[src/rtl/sync_arith_unit_pipe.sv]
// sync_arith_unit_pipe: M-bit 2-stage valid/ready arithmetic unit.
// SUB(A-2B), signed COMP, SUM with bit clear, two's complement -> sign-magnitude.
module sync_arith_unit_pipe #(
  parameter int M = 8
) (
  input  logic         i_clk,
  input  logic         i_reset,
  input  logic         i_valid,
  output logic         o_ready,
  input  logic [1:0]   i_op,
  input  logic [M-1:0] i_arg_A,
  input  logic [M-1:0] i_arg_B,
  output logic         o_valid,
  input  logic         i_ready,
  output logic [M-1:0] o_result,
  output logic [3:0]   o_status
);

  typedef enum logic [1:0] {
    OP_SUB  = 2'b00,
    OP_COMP = 2'b01,
    OP_SUM  = 2'b10,
    OP_CONV = 2'b11
  } op_e;

  typedef struct packed {
    logic         vld;
    op_e          op;
    logic [M-1:0] a;
    logic [M-1:0] b;
  } s1_t;

  localparam logic [M-1:0] ONE     = {{(M-1){1'b0}}, 1'b1};
  localparam logic [M-1:0] MIN_NEG = {1'b1, {(M-1){1'b0}}};

  s1_t          s1;
  logic         s2_adv;
  logic         s1_adv;
  logic         accept;
  logic [M-1:0] sub_b2;
  logic [M+1:0] sub_d;
  logic [M:0]   sum_s;
  logic [M-2:0] neg_lo;
  logic [M-1:0] res;
  logic         carry;
  logic         ovf;

  assign s2_adv  = !o_valid || i_ready;
  assign s1_adv  = s2_adv || !s1.vld;
  assign o_ready = !s1.vld || s2_adv;
  assign accept  = i_valid && o_ready;

  // A-2B kept in M+2 bits so overflow is a sign-extension check
  assign sub_b2 = {s1.b[M-2:0], 1'b0};
  assign sub_d  = {{2{s1.a[M-1]}}, s1.a}
                - {s1.b[M-1], s1.b, 1'b0};
  assign sum_s  = {1'b0, s1.a} + {1'b0, s1.b};
  assign neg_lo = '0 - s1.a[M-2:0];

  always_comb begin
    res   = '0;
    carry = 1'b0;
    ovf   = 1'b0;
    unique case (s1.op)
      OP_SUB: begin
        res   = sub_d[M-1:0];
        carry = s1.a < sub_b2;
        ovf   = (sub_d[M+1:M-1] != '0)
             && (sub_d[M+1:M-1] != '1);
      end
      OP_COMP: begin
        res = {{(M-1){1'b0}},
               $signed(s1.a) < $signed(s1.b)};
      end
      OP_SUM: begin
        // shift by B >= M yields an all-zero mask
        res   = sum_s[M-1:0] & ~(ONE << s1.b);
        carry = sum_s[M];
        ovf   = (s1.a[M-1] == s1.b[M-1])
             && (sum_s[M-1] != s1.a[M-1]);
      end
      OP_CONV: begin
        res = s1.a[M-1] ? {1'b1, neg_lo} : s1.a;
        ovf = s1.a == MIN_NEG;
      end
      default: ;
    endcase
  end

  always_ff @(posedge i_clk or posedge i_reset) begin
    if (i_reset) begin
      s1       <= '0;
      o_valid  <= 1'b0;
      o_result <= '0;
      o_status <= '0;
    end else begin
      if (s1_adv) begin
        s1.vld <= accept;
        if (accept) begin
          s1.op <= op_e'(i_op);
          s1.a  <= i_arg_A;
          s1.b  <= i_arg_B;
        end
      end
      if (s2_adv) begin
        o_valid <= s1.vld;
        if (s1.vld) begin
          o_result <= res;
          o_status <= {carry, ovf, res[M-1], res == '0};
        end
      end
    end
  end

endmodule

[config.mk]
export PLATFORM = ihp-sg13g2
export DESIGN_NAME = sync_arith_unit_pipe
export DESIGN_NICKNAME = d
export VERILOG_FILES = /design/src/rtl/sync_arith_unit_pipe.sv
export SDC_FILE = /design/constraint.sdc
export NUM_CORES = 1
export LEC_CHECK = 0
export ABC_AREA = 0
export BUFFER_PORTS_ARGS = -buffer_cell sg13g2_buf_2
export CAP_MARGIN = 5
export CORE_UTILIZATION = 60
export CTS_BUF_LIST = sg13g2_buf_8
export DETAILED_ROUTE_END_ITERATION = 8
export HOLD_SLACK_MARGIN = 0.15
export PLACE_DENSITY = 0.87
export SETUP_SLACK_MARGIN = 0.05
export SLEW_MARGIN = 20
export SYNTH_ARGS = -nofsm -noshare
export SYNTH_HDL_FRONTEND = slang
export SYNTH_SLANG_ARGS = --single-unit
export TNS_END_PERCENT = 20
[constraint.sdc]
create_clock -name i_clk -period 2.44 [get_ports i_clk]
set_input_delay 0.244 -clock i_clk [delete_from_list [all_inputs] [get_ports i_clk]]
set_output_delay 0.244 -clock i_clk [all_outputs]
set_load 0.005 [all_outputs]
After elaboration in Yosys (flattened, before gate mapping). Cells that the tools add are included.

Register bits after elaboration: 32.

Reductions and logical operators: 12. Bitwise operators: 2. Eq/ne operators: 7. Multiplexer cells: 4. Add/sub/neg operators: 3. Order comparisons: 2. Shift operators: 1.

Operator list (count): $pmux W8 S4 (1); $lt A8 B8 Y1 (2); $sub A8 B9 Y10 (1); $add A8 B8 Y9 (1); $and A8 B8 Y8 (1); $eq A8 B8 Y1 const B (1); $logic_not A8 Y1 (1); $mux W8 (1); $not A8 Y8 (1); $shl A1 B8 Y8 const A (1); $sub A1 B7 Y7 const A (1); $eq A2 B2 Y1 const B (2); $reduce_and A2 Y1 (2); $logic_and A1 B1 Y1 (3); $ne A3 B3 Y1 const B (1); $pmux W1 S3 (1); $reduce_bool A3 Y1 (1); $eq A2 B1 Y1 const B (1); $logic_not A1 Y1 (2); $logic_not A2 Y1 (1); $logic_or A1 B1 Y1 (2); $pmux W1 S2 (1); $eq A1 B1 Y1 (1); $ne A1 B1 Y1 (1).

Depth between registers and ports, before layout. Gate-level depths: netlist of the first run.

Depth in word-level cells: 5. Gate-level depth with buffers: 11. Depth with buffers taken out: 9.

Worst setup path before layout of the first run. Ideal clock, no wire load.

Path kind: register -> register. Start: register s1[9] (netlist name). End: register o_status[0]. Stages on the path, launching flop included: 11. Buffers on the path: 1. Period minus slack after synthesis: 1.566 ns. Data required time: 2.311 ns. Data arrival time: 1.437 ns. Path slack: 0.874 ns. Setup time: 0.129 ns. Cells stage by stage: dfrbpq_1 -> buf_16 -> nand2b_2 -> a221oi_1 -> or2_2 -> and3_1 -> o21ai_1 -> xnor2_1 -> a221oi_1 -> nand4_1 -> o21ai_1.

Cells in the longest elaborated chain, start to end: 4. Elaborated cells between the ends (all ways): 8.

Ends and longest elaborated chain: start: declaration (RTL line 36) `s1_t s1;`; $add A8 B8 Y9 / $sub A1 B7 Y7 (equally long branches) (RTL line 57, 58); $and A8 B8 Y8 / $mux W8 (equally long branches) (RTL line 77, 83); $pmux W8 S4 * (RTL line 64) `unique case (s1.op)`; $logic_not A8 Y1 * (RTL line 109) `o_status <= {carry, ovf, res[M-1], res == '0};`; end signal: assignment (RTL line 109); end: declaration (RTL line 16) `output logic [3:0] o_status`.

Mark *: on every way between the ends. The rest lies on a longest branch, timed or not. A chain may end at the register's enable or synchronous reset.

Final worst setup path of the first run.
Start: register s1[0] (netlist name). End: register o_result[6].

Cells in the longest elaborated chain, start to end: 4. Elaborated cells between the ends (all ways): 6.

Ends and longest elaborated chain: parallel branches: the longest is 3 deep, another holds $add A8 B8 Y9; $pmux W8 S4 * (RTL line 64); end signal: assignment (RTL line 108) `o_result <= res;`; end: declaration (RTL line 15) `output logic [M-1:0] o_result,`.

Mark *: on every way between the ends.

==> metrics.txt, run 1 <==
# TYPE chip_impl_metric gauge
chip_impl_info{name="outcome",value="finished clean"} 1
chip_impl_metric{name="antenna_cells",unit=""} 0
chip_impl_info{name="unrepaired_setup_endpoints_after_global_routing",value="no"} 1
chip_impl_metric{name="first_global_vias",unit=""} 2254
chip_impl_metric{name="setup_bufs_post_cts",unit=""} 0
chip_impl_metric{name="wire_length_of_the_first_global_routing_pass",unit="µm"} 13670
chip_impl_metric{name="initial_drt_markers",unit=""} 243
chip_impl_metric{name="core_region_area",unit="mm²"} 0.007265
chip_impl_metric{name="clk_pin_slew_worst_paths",unit="ns"} 0.03
chip_impl_metric{name="drt-total-wl",unit="µm"} 8548
chip_impl_info{name="worst_hold_startpoint",value="i_valid"} 1
chip_impl_info{name="synth.area.top_cells",value="sg13g2_dfrbpq_1, sg13g2_mux2_1, sg13g2_o21ai_1, sg13g2_a21oi_1, sg13g2_nor2_1"} 1
chip_impl_info{name="ys.flop_type",value="sg13g2_dfrbpq_1"} 1
chip_impl_info{name="synthDominantAreaCellType",value="sg13g2_dfrbpq_1"} 1
chip_impl_metric{name="slew_headroom",unit="%"} 86.34
chip_impl_metric{name="area_delta_synth_final",unit="%"} 8.704
chip_impl_info{name="cell_family_with_most_cp_delay",value="compound AO/OA/AOI/OAI gates"} 1
chip_impl_info{name="worst_setup_path_start_kind",value="flip-flop"} 1
chip_impl_metric{name="synthesis.instances",unit=""} 325
chip_impl_metric{name="grt.overflow.total",unit=""} 0
chip_impl_metric{name="route.detailed.wl_per_inst",unit="µm"} 22.98
chip_impl_metric{name="synth-compound-area-share",unit="%"} 17.36
chip_impl_metric{name="critPathMaxFanout",unit=""} 6
chip_impl_metric{name="post_synth_and_or_nand_nor_area_fraction",unit="%"} 25.37
chip_impl_metric{name="ys_seq_area_share",unit="%"} 32.97
chip_impl_metric{name="postSynthNetCount",unit=""} 347
chip_impl_metric{name="synth_top_area_share",unit="%"} 32.97
chip_impl_info{name="hold_class",value="input port to flip-flop"} 1
chip_impl_metric{name="fp-row-count",unit=""} 22
chip_impl_metric{name="post-dp-hpwl",unit="µm"} 6903
chip_impl_metric{name="hold_path_depth",unit=""} 2
chip_impl_metric{name="die-width",unit="µm"} 122.6
chip_impl_metric{name="htree_num_levels",unit=""} 3
chip_impl_metric{name="viasPerCell",unit=""} 6.382
chip_impl_info{name="layout_common_cells",value="sg13g2_buf_2, sg13g2_nor2_1, sg13g2_dfrbpq_1"} 1
chip_impl_metric{name="max_cap_viols",unit=""} 0
chip_impl_info{name="worst-setup-path-type",value="flip-flop to flip-flop"} 1
chip_impl_metric{name="cts_buffers",unit=""} 9
chip_impl_metric{name="syn_area",unit="mm²"} 0.004607
chip_impl_metric{name="ff2ff_path_depth",unit=""} 10
chip_impl_metric{name="peak_vdd_ir",unit="V"} 0.003666
chip_impl_metric{name="timing.critical_path.required",unit="ns"} 2.49
chip_impl_metric{name="ys_seq_elements",unit=""} 31
chip_impl_metric{name="p_seq_share",unit="%"} 46.1
chip_impl_metric{name="grt.total_usage",unit="%"} 8.025
chip_impl_metric{name="detail_route.first_pass.iterations",unit=""} 4
chip_impl_info{name="setup.worst_path.end_class",value="flip-flop"} 1
chip_impl_metric{name="synth.lib_cells_used.distinct",unit=""} 35
chip_impl_metric{name="num_vias",unit=""} 2374
chip_impl_info{name="path_cells",value="buf_1 -> nand2b_2 -> o21ai_1 -> a21oi_1 -> nor2_1 -> a21o_1 -> a21oi_1 -> o21ai_1 -> nand4_1 -> mux2_1"} 1
chip_impl_metric{name="grt_start_max_net_pins",unit=""} 9
chip_impl_metric{name="hold_viol_final",unit=""} 0
chip_impl_metric{name="p_per_area",unit="mW/mm²"} 377.9
chip_impl_metric{name="comb_power_share",unit="%"} 31.8
chip_impl_info{name="layout.cells.most_common",value="sg13g2_buf_2"} 1
chip_impl_metric{name="final_min_period_over_clock_period",unit="%"} 78.05
chip_impl_info{name="clock_tree.root_cell",value="sg13g2_buf_8"} 1
chip_impl_metric{name="pwr-share-clk",unit="%"} 22.0
chip_impl_metric{name="cts_hold_buffers_added",unit=""} 0
chip_impl_metric{name="drc_errors",unit=""} 0
chip_impl_metric{name="path_buf_inv",unit=""} 1
chip_impl_metric{name="ff2ff_setup_slack",unit="ns"} 0.54
chip_impl_metric{name="top_level_ports",unit=""} 36
chip_impl_info{name="reg2reg_to",value="o_result[6]"} 1
chip_impl_metric{name="tritoncts_num_sinks",unit=""} 31
chip_impl_metric{name="fmaxAchievable",unit="GHz"} 0.5251
chip_impl_metric{name="cts.repair.resized",unit=""} 0
chip_impl_metric{name="post-route-min-period",unit="ns"} 1.904
chip_impl_metric{name="power.leakage",unit="nW"} 170.2
chip_impl_metric{name="power_report.internal_total",unit="mW"} 1.364
chip_impl_metric{name="grt_antenna_before_repair",unit=""} 0
chip_impl_info{name="combinational_family_with_the_most_area_after_synthesis",value="simple AND/OR/NAND/NOR gates"} 1
chip_impl_metric{name="avgSynthCellArea",unit="µm²"} 14.17
chip_impl_info{name="critical_path.slowest_cell",value="sg13g2_dfrbpq_1"} 1
chip_impl_metric{name="gp_congestion",unit=""} 0.5202
chip_impl_metric{name="fin_util",unit="%"} 68.93
chip_impl_metric{name="timing.critical_path.slowest_cell_delay",unit="ns"} 0.22
chip_impl_metric{name="timing_max_transition_violations_final",unit=""} 0
chip_impl_info{name="crit-reg2reg-launch",value="s1[0]"} 1
chip_impl_metric{name="final_net_count",unit=""} 395
chip_impl_metric{name="synth-warning-count",unit=""} 1
chip_impl_metric{name="skew",unit="ns"} 0.005934
chip_impl_metric{name="hold-worst-slack",unit="ns"} 0.2371
chip_impl_metric{name="tap-cell-count",unit=""} 0
chip_impl_metric{name="drv_fanout",unit=""} 0
chip_impl_metric{name="net_sw_share",unit="%"} 27.93
chip_impl_metric{name="final_antenna_net_count",unit=""} 0
chip_impl_metric{name="synth-xor-area-share",unit="%"} 5.987
chip_impl_metric{name="worst-endpoint-arrival",unit="ns"} 1.95
chip_impl_info{name="cts_tree",value="done"} 1
chip_impl_metric{name="final_layout_size_suffix_gt1_share",unit="%"} 13.17
chip_impl_metric{name="net-switching-power",unit="mW"} 0.5284
chip_impl_info{name="worst_hold_path_ep",value="s1[18]"} 1
chip_impl_metric{name="fp.dieArea",unit="mm²"} 0.01504
chip_impl_metric{name="setup_tns",unit="ns"} 0
chip_impl_metric{name="cts.path.max_buffers",unit=""} 2
chip_impl_metric{name="total_power",unit="mW"} 1.892
chip_impl_metric{name="fillers",unit=""} 367
chip_impl_metric{name="floorplan.initialDensity",unit="%"} 63.41
chip_impl_metric{name="setup_viol_count_final",unit=""} 0
chip_impl_metric{name="placement.io_buffers",unit=""} 35
chip_impl_metric{name="synth.mux.area_fraction",unit="%"} 9.453
chip_impl_metric{name="vertical_die_dimension",unit="µm"} 122.6
chip_impl_metric{name="worstMarginPinSlew",unit="ns"} 0.3426
chip_impl_metric{name="clock_latency",unit="ns"} 0.17
## cell usage after synthesis, types with 3 or more instances
cell type         n
sg13g2_a221oi_1   9
sg13g2_o21ai_1   29
sg13g2_or2_1      5
sg13g2_nand2_1   27
sg13g2_mux2_1    24
sg13g2_xnor2_1   10
sg13g2_and2_1    11
sg13g2_inv_1     13
sg13g2_nand3_1    5
sg13g2_a21o_1     5
sg13g2_nor2_1    33
sg13g2_nand2b_1  17
sg13g2_dfrbpq_1  31
sg13g2_nor4_1     7
sg13g2_nor2b_1    6
sg13g2_xor2_1     9
sg13g2_buf_4      4
sg13g2_nor3_1     6
sg13g2_nand4_1    3
sg13g2_buf_1     14
sg13g2_a21oi_1   27
sg13g2_a22oi_1    9
## registers in the layout (all words and copies together), names as in the netlist
| register | count |
|---|---|
| s1 | 19 |
| o_valid | 1 |
| o_status | 4 |
| o_result | 7 |
## power by group through the flow
stage / logic (mW) / registers (mW) / clock network (mW)
2_1_floorplan: 0.484 / 0.855 / 0
3_5_place_dp: 0.596 / 0.880 / 0
3_3_place_gp: 0.580 / 0.875 / 0
4_1_cts: 0.598 / 0.876 / 0.424
6_report: 0.602 / 0.873 / 0.417
5_1_grt: 0.667 / 0.886 / 0.446
## cell families after synthesis
group,count (synthesis)
simple gates,133
compound gates,79
buf+inv,39
flops,31
mux,24
xor+xnor,19
## layer usage
metal	routed length (µm)	GRT usage, %
Metal5	0	0
Metal4	399	0
Metal3	3876	12.55
Metal2	4272	20.55
## through the flow
step / setup slack [ns] / std cells / cell area [µm²]
final: 0.5355 / 372 / 5008
after global routing: 0.3775 / 372 / 5008
after CTS: 0.5721 / 372 / 5008
after detailed placement: 0.5878 / 362 / 4790
after global placement: 0.6896 / 362 / 4790
after floorplan: 0.8736 / 325 / 4607
## area by class of cell
type | instances | area, µm² | share of cell area (%)
clock inverters | 1 | 5.443 | 0.1087
clock buffers | 9 | 212.3 | 4.239
flip-flops and latches | 31 | 1519 | 30.33
inverters | 14 | 78.02 | 1.558
multi-input cells | 255 | 2680 | 53.51
repair buffers | 62 | 513.5 | 10.25
## worst max-delay path by stage
stage	startpoint	end	slack, ns	cells after the start
after floorplan	s1[9]	o_status[0]	0.87	10
after global placement	s1[0]	o_status[0]	0.69	10
after detailed placement	s1[0]	o_result[6]	0.59	10
after CTS	s1[0]	o_result[6]	0.57	10
after global routing	s1[1]	o_result[6]	0.38	10
final	s1[0]	o_result[6]	0.54	10
## worst register-to-register path, delay by kind of cell (launching register included)
family          cells  stage delay, ns
mux                 1            0.16
simple gates        3            0.50
compound gates      5            0.75
buf+inv             1            0.16
flops               1            0.22
Power figures use the tool's default switching activity.
==> run 2, diff against run 1 <==
==> constraint.sdc (replaced) <==
create_clock -name i_clk -period 1.81 [get_ports i_clk]
set_input_delay 0.181 -clock i_clk [delete_from_list [all_inputs] [get_ports i_clk]]
set_output_delay 0.181 -clock i_clk [all_outputs]
set_load 0.005 [all_outputs]
==> run 2 against run 1 <==
  * Setup slack got worse by 0.37 ns
  * Utilization increased by 1.6 points
  * Register-to-register slack got worse by 0.37 ns
  * Fmax increased by 16%
  * Sequential cell count unchanged
  * Die area unchanged
  * Via count increased by 3.0%
  * Clock power increased by 32%
  * Final cell count increased by 2.2%
  * Largest cell class unchanged
  * Largest power group unchanged
==> metrics.txt, run 2 (synthesis gave the netlist of run 1 again) <==
# TYPE chip_impl_metric gauge
chip_impl_info{name="outcome",value="finished clean"} 1
chip_impl_metric{name="core_region_area",unit="mm²"} 0.007265
chip_impl_metric{name="detail_route.first_pass.iterations",unit=""} 4
chip_impl_metric{name="top_level_ports",unit=""} 36
chip_impl_metric{name="grt_antenna_before_repair",unit=""} 0
chip_impl_metric{name="clock_latency",unit="ns"} 0.17
chip_impl_metric{name="worstMarginPinSlew",unit="ns"} 0.2494
chip_impl_metric{name="setup_viol_count_final",unit=""} 0
chip_impl_metric{name="peak_vdd_ir",unit="V"} 0.003573
chip_impl_metric{name="finalWorstSetupSlack",unit="ns"} 0.1647
chip_impl_metric{name="cts.path.max_buffers",unit=""} 2
chip_impl_metric{name="area_delta_synth_final",unit="%"} 11.19
chip_impl_metric{name="antenna_cells",unit=""} 0
chip_impl_info{name="crit-reg2reg-launch",value="s1[4]"} 1
chip_impl_metric{name="number_of_flip_flops_in_the_largest_register",unit=""} 19
chip_impl_metric{name="placement.io_buffers",unit=""} 35
chip_impl_info{name="critPathLaunch",value="s1[4]"} 1
chip_impl_metric{name="initial_drt_markers",unit=""} 267
chip_impl_metric{name="skew",unit="ns"} 0.004476
chip_impl_info{name="largest_register_by_flop_count",value="s1"} 1
chip_impl_info{name="worst_hold_startpoint",value="i_valid"} 1
chip_impl_info{name="clock_tree.root_cell",value="sg13g2_buf_8"} 1
chip_impl_metric{name="tap-cell-count",unit=""} 0
chip_impl_metric{name="fp.dieArea",unit="mm²"} 0.01504
chip_impl_info{name="worst-setup-path-type",value="flip-flop to flip-flop"} 1
chip_impl_metric{name="cts_buffers",unit=""} 9
chip_impl_metric{name="viasPerCell",unit=""} 6.434
chip_impl_info{name="cts_tree",value="done"} 1
chip_impl_info{name="unrepaired_setup_endpoints_after_global_routing",value="yes"} 1
chip_impl_metric{name="slew_headroom",unit="%"} 90.05
chip_impl_metric{name="drt-total-wl",unit="µm"} 8941
chip_impl_metric{name="max_cap_viols",unit=""} 0
chip_impl_metric{name="cts_hold_buffers_added",unit=""} 0
chip_impl_metric{name="multi_input_area",unit="mm²"} 0.002722
chip_impl_metric{name="drt-metal2-wl",unit="µm"} 4312
chip_impl_info{name="setup.worst_path.end_class",value="flip-flop"} 1
chip_impl_info{name="worst_setup_path_start_kind",value="flip-flop"} 1
chip_impl_metric{name="vertical_die_dimension",unit="µm"} 122.6
chip_impl_metric{name="grt.overflow.total",unit=""} 0
chip_impl_metric{name="wl_metal4",unit="µm"} 570
chip_impl_metric{name="final_net_count",unit=""} 403
chip_impl_metric{name="timing.critical_path.required",unit="ns"} 1.85
chip_impl_metric{name="critPathMaxFanout",unit=""} 5
chip_impl_metric{name="timing_max_transition_violations_final",unit=""} 0
chip_impl_metric{name="metal3_layer_wire_length_in_the_routed_design",unit="µm"} 3966
chip_impl_metric{name="setup_tns",unit="ns"} 0
chip_impl_metric{name="grt_start_max_net_pins",unit=""} 9
chip_impl_metric{name="num_vias",unit=""} 2445
chip_impl_metric{name="drc_errors",unit=""} 0
chip_impl_metric{name="clk_pin_slew_worst_paths",unit="ns"} 0.03
chip_impl_metric{name="drv_fanout",unit=""} 0
chip_impl_metric{name="first_global_vias",unit=""} 2382
chip_impl_metric{name="htree_num_levels",unit=""} 3
chip_impl_metric{name="seqCellArea",unit="mm²"} 0.001519
chip_impl_metric{name="die-width",unit="µm"} 122.6
chip_impl_metric{name="fillers",unit=""} 373
chip_impl_metric{name="fmaxAchievable",unit="GHz"} 0.6078
chip_impl_metric{name="hold_viol_final",unit=""} 0
chip_impl_info{name="layout.cells.most_common",value="sg13g2_buf_2"} 1
chip_impl_metric{name="final_min_period_over_clock_period",unit="%"} 90.90
chip_impl_info{name="layout_common_cells",value="sg13g2_buf_2, sg13g2_nor2_1, sg13g2_dfrbpq_1"} 1
chip_impl_metric{name="final_antenna_net_count",unit=""} 0
chip_impl_metric{name="tritoncts_num_sinks",unit=""} 31
chip_impl_metric{name="post-route-min-period",unit="ns"} 1.645
chip_impl_metric{name="post-dp-hpwl",unit="µm"} 7120
chip_impl_metric{name="pre_cts_ws",unit="ns"} 0.1078
chip_impl_metric{name="grt.total_usage",unit="%"} 8.283
chip_impl_metric{name="power.leakage",unit="nW"} 162.0
chip_impl_info{name="hold_class",value="input port to flip-flop"} 1
chip_impl_metric{name="final_layout_size_suffix_gt1_share",unit="%"} 16.05
chip_impl_metric{name="worst-endpoint-arrival",unit="ns"} 1.69
chip_impl_metric{name="floorplan.initialDensity",unit="%"} 63.41
chip_impl_metric{name="route.detailed.wl_per_inst",unit="µm"} 23.53
chip_impl_metric{name="fp-row-count",unit=""} 22
chip_impl_info{name="largest_registers",value="s1 x19, o_result x7, o_status x4"} 1
chip_impl_metric{name="p_per_area",unit="mW/mm²"} 502.9
chip_impl_metric{name="wire_length_of_the_first_global_routing_pass",unit="µm"} 14290
chip_impl_metric{name="gp_congestion",unit=""} 0.5047
## run 2: cell count changes in the layout (fill, tap and decap cells not counted), sizes merged
cell / before / now
buf: 71 / 79
## run 2: path summary, 6_finish.rpt
check	to	slack (ns)	cells past startpoint
min in group asynchronous	o_valid	0.35	2
worst max-delay path	o_status[0]	0.16	10
max in group asynchronous	o_result[6]	1.01	4
worst min-delay path	s1[18]	0.18	2
worst min register to register	o_result[0]	0.28	2
worst max register to register	o_status[0]	0.16	10
## run 2: critical path: stages, from the launching register on
cell	delay [ns]
sg13g2_dfrbpq_1	0.22
sg13g2_buf_1	0.15
sg13g2_buf_1	0.14
sg13g2_nand2b_1	0.12
sg13g2_and2_1	0.11
sg13g2_and3_1	0.13
sg13g2_o21ai_1	0.11
sg13g2_xnor2_1	0.12
sg13g2_a221oi_1	0.18
sg13g2_nand4_1	0.14
sg13g2_o21ai_1	0.10
## run 2: final cells by class
type                            count  share of cell area, %
Clock buffer                        9                  4.145
Clock inverter                      1                 0.1063
Inverter                           14                  1.523
Multi-Input combinational cell    255                  53.13
Sequential cell                    31                  29.65
Timing Repair Buffer               70                  11.44
## run 2: timing repair
item                       4_1_cts  5_1_grt
setup endpoints to repair        0        3
gates resized for setup          0        8
setup buffers                    0        4
## run 2: where the power goes
group	switching (mW)	internal [mW]
combinational	0.453	0.389
clock	0.186	0.365
sequential	0.0826	1.10
## run 2: routing by layer
metal | share of wire (%) | GRT usage [%]
Metal5 | 1.0 | 0
Metal2 | 48 | 19.96
Metal4 | 6.4 | 0.1843
Metal3 | 44 | 13.75
## run 2: metrics by stage
| step | hold WS (ns) | utilization (%) | instances | power (mW) | area (µm²) |
|---|---|---|---|---|---|
| 2_1_floorplan | 0.2701 | - | 325 | 1.805 | 4607 |
| 3_3_place_gp | 0.2710 | 66.38 | 366 | 1.966 | 4823 |
| 3_5_place_dp | 0.2768 | 66.38 | 366 | 1.996 | 4823 |
| 4_1_cts | 0.1689 | 69.38 | 376 | 2.558 | 5040 |
| 5_1_grt | 0.1670 | 70.50 | 380 | 2.718 | 5122 |
| 6_report | 0.1776 | 70.50 | 380 | 2.576 | 5122 |
==> run 3, diff against run 2 <==
--- a/config.mk
+++ b/config.mk
@@ -6,6 +6,7 @@
 export NUM_CORES = 1
 export LEC_CHECK = 0
 export ABC_AREA = 0
+export ABC_CLOCK_PERIOD_IN_PS = 1810
 export BUFFER_PORTS_ARGS = -buffer_cell sg13g2_buf_2
 export CAP_MARGIN = 5
 export CORE_UTILIZATION = 60
@@ -13,6 +14,7 @@
 export DETAILED_ROUTE_END_ITERATION = 8
 export HOLD_SLACK_MARGIN = 0.15
 export PLACE_DENSITY = 0.87
+export RECOVER_POWER = 100
 export SETUP_SLACK_MARGIN = 0.05
 export SLEW_MARGIN = 20
 export SYNTH_ARGS = -nofsm -noshare
==> run 3 against run 2 <==
  * Wire length fell by 0.22%
  * Register-to-register slack got worse by 0.04 ns
  * Via count rose by 0.45%
  * Combinational power fell by 2%
  * Largest cell class unchanged
  * Clock power barely moved
  * Final cell count did not move
  * Largest power group unchanged
==> metrics.txt, run 3 (synthesis gave the netlist of run 1 again) <==
# TYPE chip_impl_metric gauge
chip_impl_metric{name="vertical_die_dimension",unit="µm"} 122.6
chip_impl_metric{name="grt_antenna_before_repair",unit=""} 0
chip_impl_metric{name="max_cap_viols",unit=""} 0
chip_impl_metric{name="worst-endpoint-arrival",unit="ns"} 1.73
chip_impl_metric{name="top_level_ports",unit=""} 36
chip_impl_metric{name="skew",unit="ns"} 0.004468
chip_impl_metric{name="detail_route.first_pass.iterations",unit=""} 4
chip_impl_metric{name="fp.dieArea",unit="mm²"} 0.01504
chip_impl_metric{name="worstMarginPinSlew",unit="ns"} 0.2514
chip_impl_info{name="critical_path.most_common_cell",value="sg13g2_o21ai_1"} 1
chip_impl_metric{name="setup_tns",unit="ns"} 0
chip_impl_metric{name="route.detailed.wl_per_inst",unit="µm"} 23.48
chip_impl_metric{name="global_route.usage.metal3",unit="%"} 13.75
chip_impl_metric{name="wl_metal4",unit="µm"} 515
chip_impl_info{name="path_cells",value="nor4_1 -> buf_1 -> nand2_1 -> o21ai_1 -> or2_1 -> nand2b_1 -> a21oi_1 -> o21ai_1 -> nand4_1 -> mux2_1"} 1
chip_impl_metric{name="grt_start_max_net_pins",unit=""} 9
chip_impl_metric{name="tritoncts_num_sinks",unit=""} 31
chip_impl_info{name="setup.worst_path.end_class",value="flip-flop"} 1
chip_impl_metric{name="timing_max_transition_violations_final",unit=""} 0
chip_impl_info{name="largest_registers",value="s1 x19, o_result x7, o_status x4"} 1
chip_impl_metric{name="final_min_period_over_clock_period",unit="%"} 93.07
chip_impl_info{name="unrepaired_setup_endpoints_after_global_routing",value="yes"} 1
chip_impl_metric{name="final_net_count",unit=""} 403
chip_impl_info{name="cts_tree",value="done"} 1
chip_impl_metric{name="viasPerCell",unit=""} 6.463
chip_impl_metric{name="grt.total_usage",unit="%"} 8.283
chip_impl_info{name="layout.cells.most_common",value="sg13g2_buf_1"} 1
chip_impl_metric{name="area_delta_synth_final",unit="%"} 10.12
chip_impl_metric{name="timing.critical_path.slowest_cell_delay",unit="ns"} 0.23
chip_impl_metric{name="drv_fanout",unit=""} 0
chip_impl_metric{name="antenna_cells",unit=""} 0
chip_impl_info{name="critical_path.slowest_cell",value="sg13g2_dfrbpq_1"} 1
chip_impl_metric{name="number_of_flip_flops_in_the_largest_register",unit=""} 19
chip_impl_info{name="largest_register_by_flop_count",value="s1"} 1
chip_impl_metric{name="cts_buffers",unit=""} 9
chip_impl_metric{name="post-dp-hpwl",unit="µm"} 7120
chip_impl_metric{name="metal3_layer_wire_length_in_the_routed_design",unit="µm"} 4028
chip_impl_info{name="layout_common_cells",value="sg13g2_buf_1, sg13g2_nor2_1, sg13g2_dfrbpq_1"} 1
chip_impl_metric{name="peak_vdd_ir",unit="V"} 0.003721
chip_impl_metric{name="final_antenna_net_count",unit=""} 0
chip_impl_metric{name="post-route-min-period",unit="ns"} 1.685
chip_impl_metric{name="die-width",unit="µm"} 122.6
chip_impl_info{name="worst-setup-path-type",value="flip-flop to flip-flop"} 1
chip_impl_metric{name="drt-total-wl",unit="µm"} 8921
chip_impl_metric{name="drc_errors",unit=""} 0
chip_impl_metric{name="num_vias",unit=""} 2456
chip_impl_metric{name="hold_viol_final",unit=""} 0
chip_impl_info{name="hold_class",value="input port to flip-flop"} 1
chip_impl_info{name="worst_setup_path_start_kind",value="flip-flop"} 1
chip_impl_info{name="clock_tree.root_cell",value="sg13g2_buf_8"} 1
chip_impl_metric{name="fp-row-count",unit=""} 22
chip_impl_metric{name="cts.path.max_buffers",unit=""} 2
chip_impl_metric{name="timing.critical_path.required",unit="ns"} 1.86
chip_impl_metric{name="grtUsagemetal4",unit="%"} 0.1843
chip_impl_metric{name="p_per_area",unit="mW/mm²"} 503.4
chip_impl_metric{name="clk_pin_slew_worst_paths",unit="ns"} 0.03
chip_impl_metric{name="gp_congestion",unit=""} 0.5047
chip_impl_metric{name="setup_viol_count_final",unit=""} 0
chip_impl_metric{name="floorplan.initialDensity",unit="%"} 63.41
chip_impl_metric{name="drt-metal2-wl",unit="µm"} 4332
chip_impl_metric{name="fmaxAchievable",unit="GHz"} 0.5936
chip_impl_metric{name="initial_drt_markers",unit=""} 226
chip_impl_metric{name="htree_num_levels",unit=""} 3
chip_impl_metric{name="ff2ff_setup_slack",unit="ns"} 0.13
chip_impl_metric{name="use_metal2",unit="%"} 19.96
chip_impl_metric{name="power.leakage",unit="nW"} 162.2
chip_impl_metric{name="wire_length_of_the_first_global_routing_pass",unit="µm"} 14290
chip_impl_metric{name="hold-worst-slack",unit="ns"} 0.1771
chip_impl_metric{name="grt.overflow.total",unit=""} 0
chip_impl_metric{name="final_layout_size_suffix_gt1_share",unit="%"} 11.32
chip_impl_metric{name="placement.io_buffers",unit=""} 35
chip_impl_metric{name="core_region_area",unit="mm²"} 0.007265
chip_impl_metric{name="critPathMaxFanout",unit=""} 7
chip_impl_metric{name="clock_latency",unit="ns"} 0.17
chip_impl_metric{name="first_global_vias",unit=""} 2382
chip_impl_info{name="globalRoute.busiestLayer",value="Metal2"} 1
chip_impl_info{name="outcome",value="finished clean"} 1
chip_impl_metric{name="tap-cell-count",unit=""} 0
chip_impl_metric{name="slew_headroom",unit="%"} 89.98
-- run 3: cell types whose count changed in the layout (fill, tap and decap cells not counted) --
| cell | previous run | this run |
|---|---|---|
| sg13g2_nor2_2 | 3 | 2 |
| sg13g2_nor4_2 | 1 | 0 |
| sg13g2_nor2_1 | 31 | 32 |
| sg13g2_nor3_1 | 4 | 5 |
| sg13g2_nor4_1 | 6 | 7 |
| sg13g2_buf_2 | 39 | 24 |
| sg13g2_buf_1 | 30 | 45 |
| sg13g2_nor3_2 | 2 | 1 |
-- run 3: per-stage QoR --
stage | instances | power, mW | worst slack [ns] | instance area (µm²) | util (%)
after floorplan | 325 | 1.805 | 0.2436 | 4607 | -
after global placement | 366 | 1.966 | 0.1502 | 4823 | 66.38
after detailed placement | 366 | 1.996 | 0.1078 | 4823 | 66.38
after CTS | 376 | 2.558 | 0.08941 | 5040 | 69.38
after global routing | 380 | 2.694 | 0.01334 | 5073 | 69.83
final | 380 | 2.554 | 0.1255 | 5073 | 69.83
-- run 3: per-layer routing --
| metal | vias up | part of all wire [%] |
|---|---|---|
| Metal2 | 1082 | 49 |
| Metal4 | 4 | 5.8 |
| Metal3 | 108 | 45 |
| Metal1 | 1262 | - |
| Metal5 | - | 0.50 |
-- run 3: power by group --
| part | switching (mW) | internal [mW] |
|---|---|---|
| Clock | 0.188 | 0.365 |
| Sequential | 0.0790 | 1.10 |
| Combinational | 0.453 | 0.369 |
| Total | 0.719 | 1.83 |
-- run 3: area by class of cell --
class	instances	area, µm²
multi-input combinational	255	2700
fill	384	2192
sequential	31	1519
timing repair buffer	70	558.8
clock buffer	9	212.3
inverter	14	78.02
clock inverter	1	5.443
-- run 3: path summary, 6_finish.rpt --
kind | depth (start not counted) | endpoint | start
max | 10 | o_result[6] | s1[6]
min | 2 | s1[18] | i_valid
max reg2reg | 10 | o_result[6] | s1[6]
min reg2reg | 2 | o_result[0] | o_result[0]
max in group asynchronous | 4 | o_result[6] | i_reset
min in group asynchronous | 2 | o_valid | i_reset
-- run 3: repair_timing --
item                       4_1_cts  5_1_grt
hold buffers                     0        0
setup buffers                    0        4
setup endpoints to repair        0        3
gates resized for setup          0        8
-- run 3: worst max-delay path, delay by kind of cell (launching register included) --
kind                   cells  cell delay [ns]
AOI/OAI and AO/OA          3             0.35
DFF                        1             0.23
and+or+nand+nor            5             0.66
buffers and inverters      1             0.15
muxes                      1             0.17
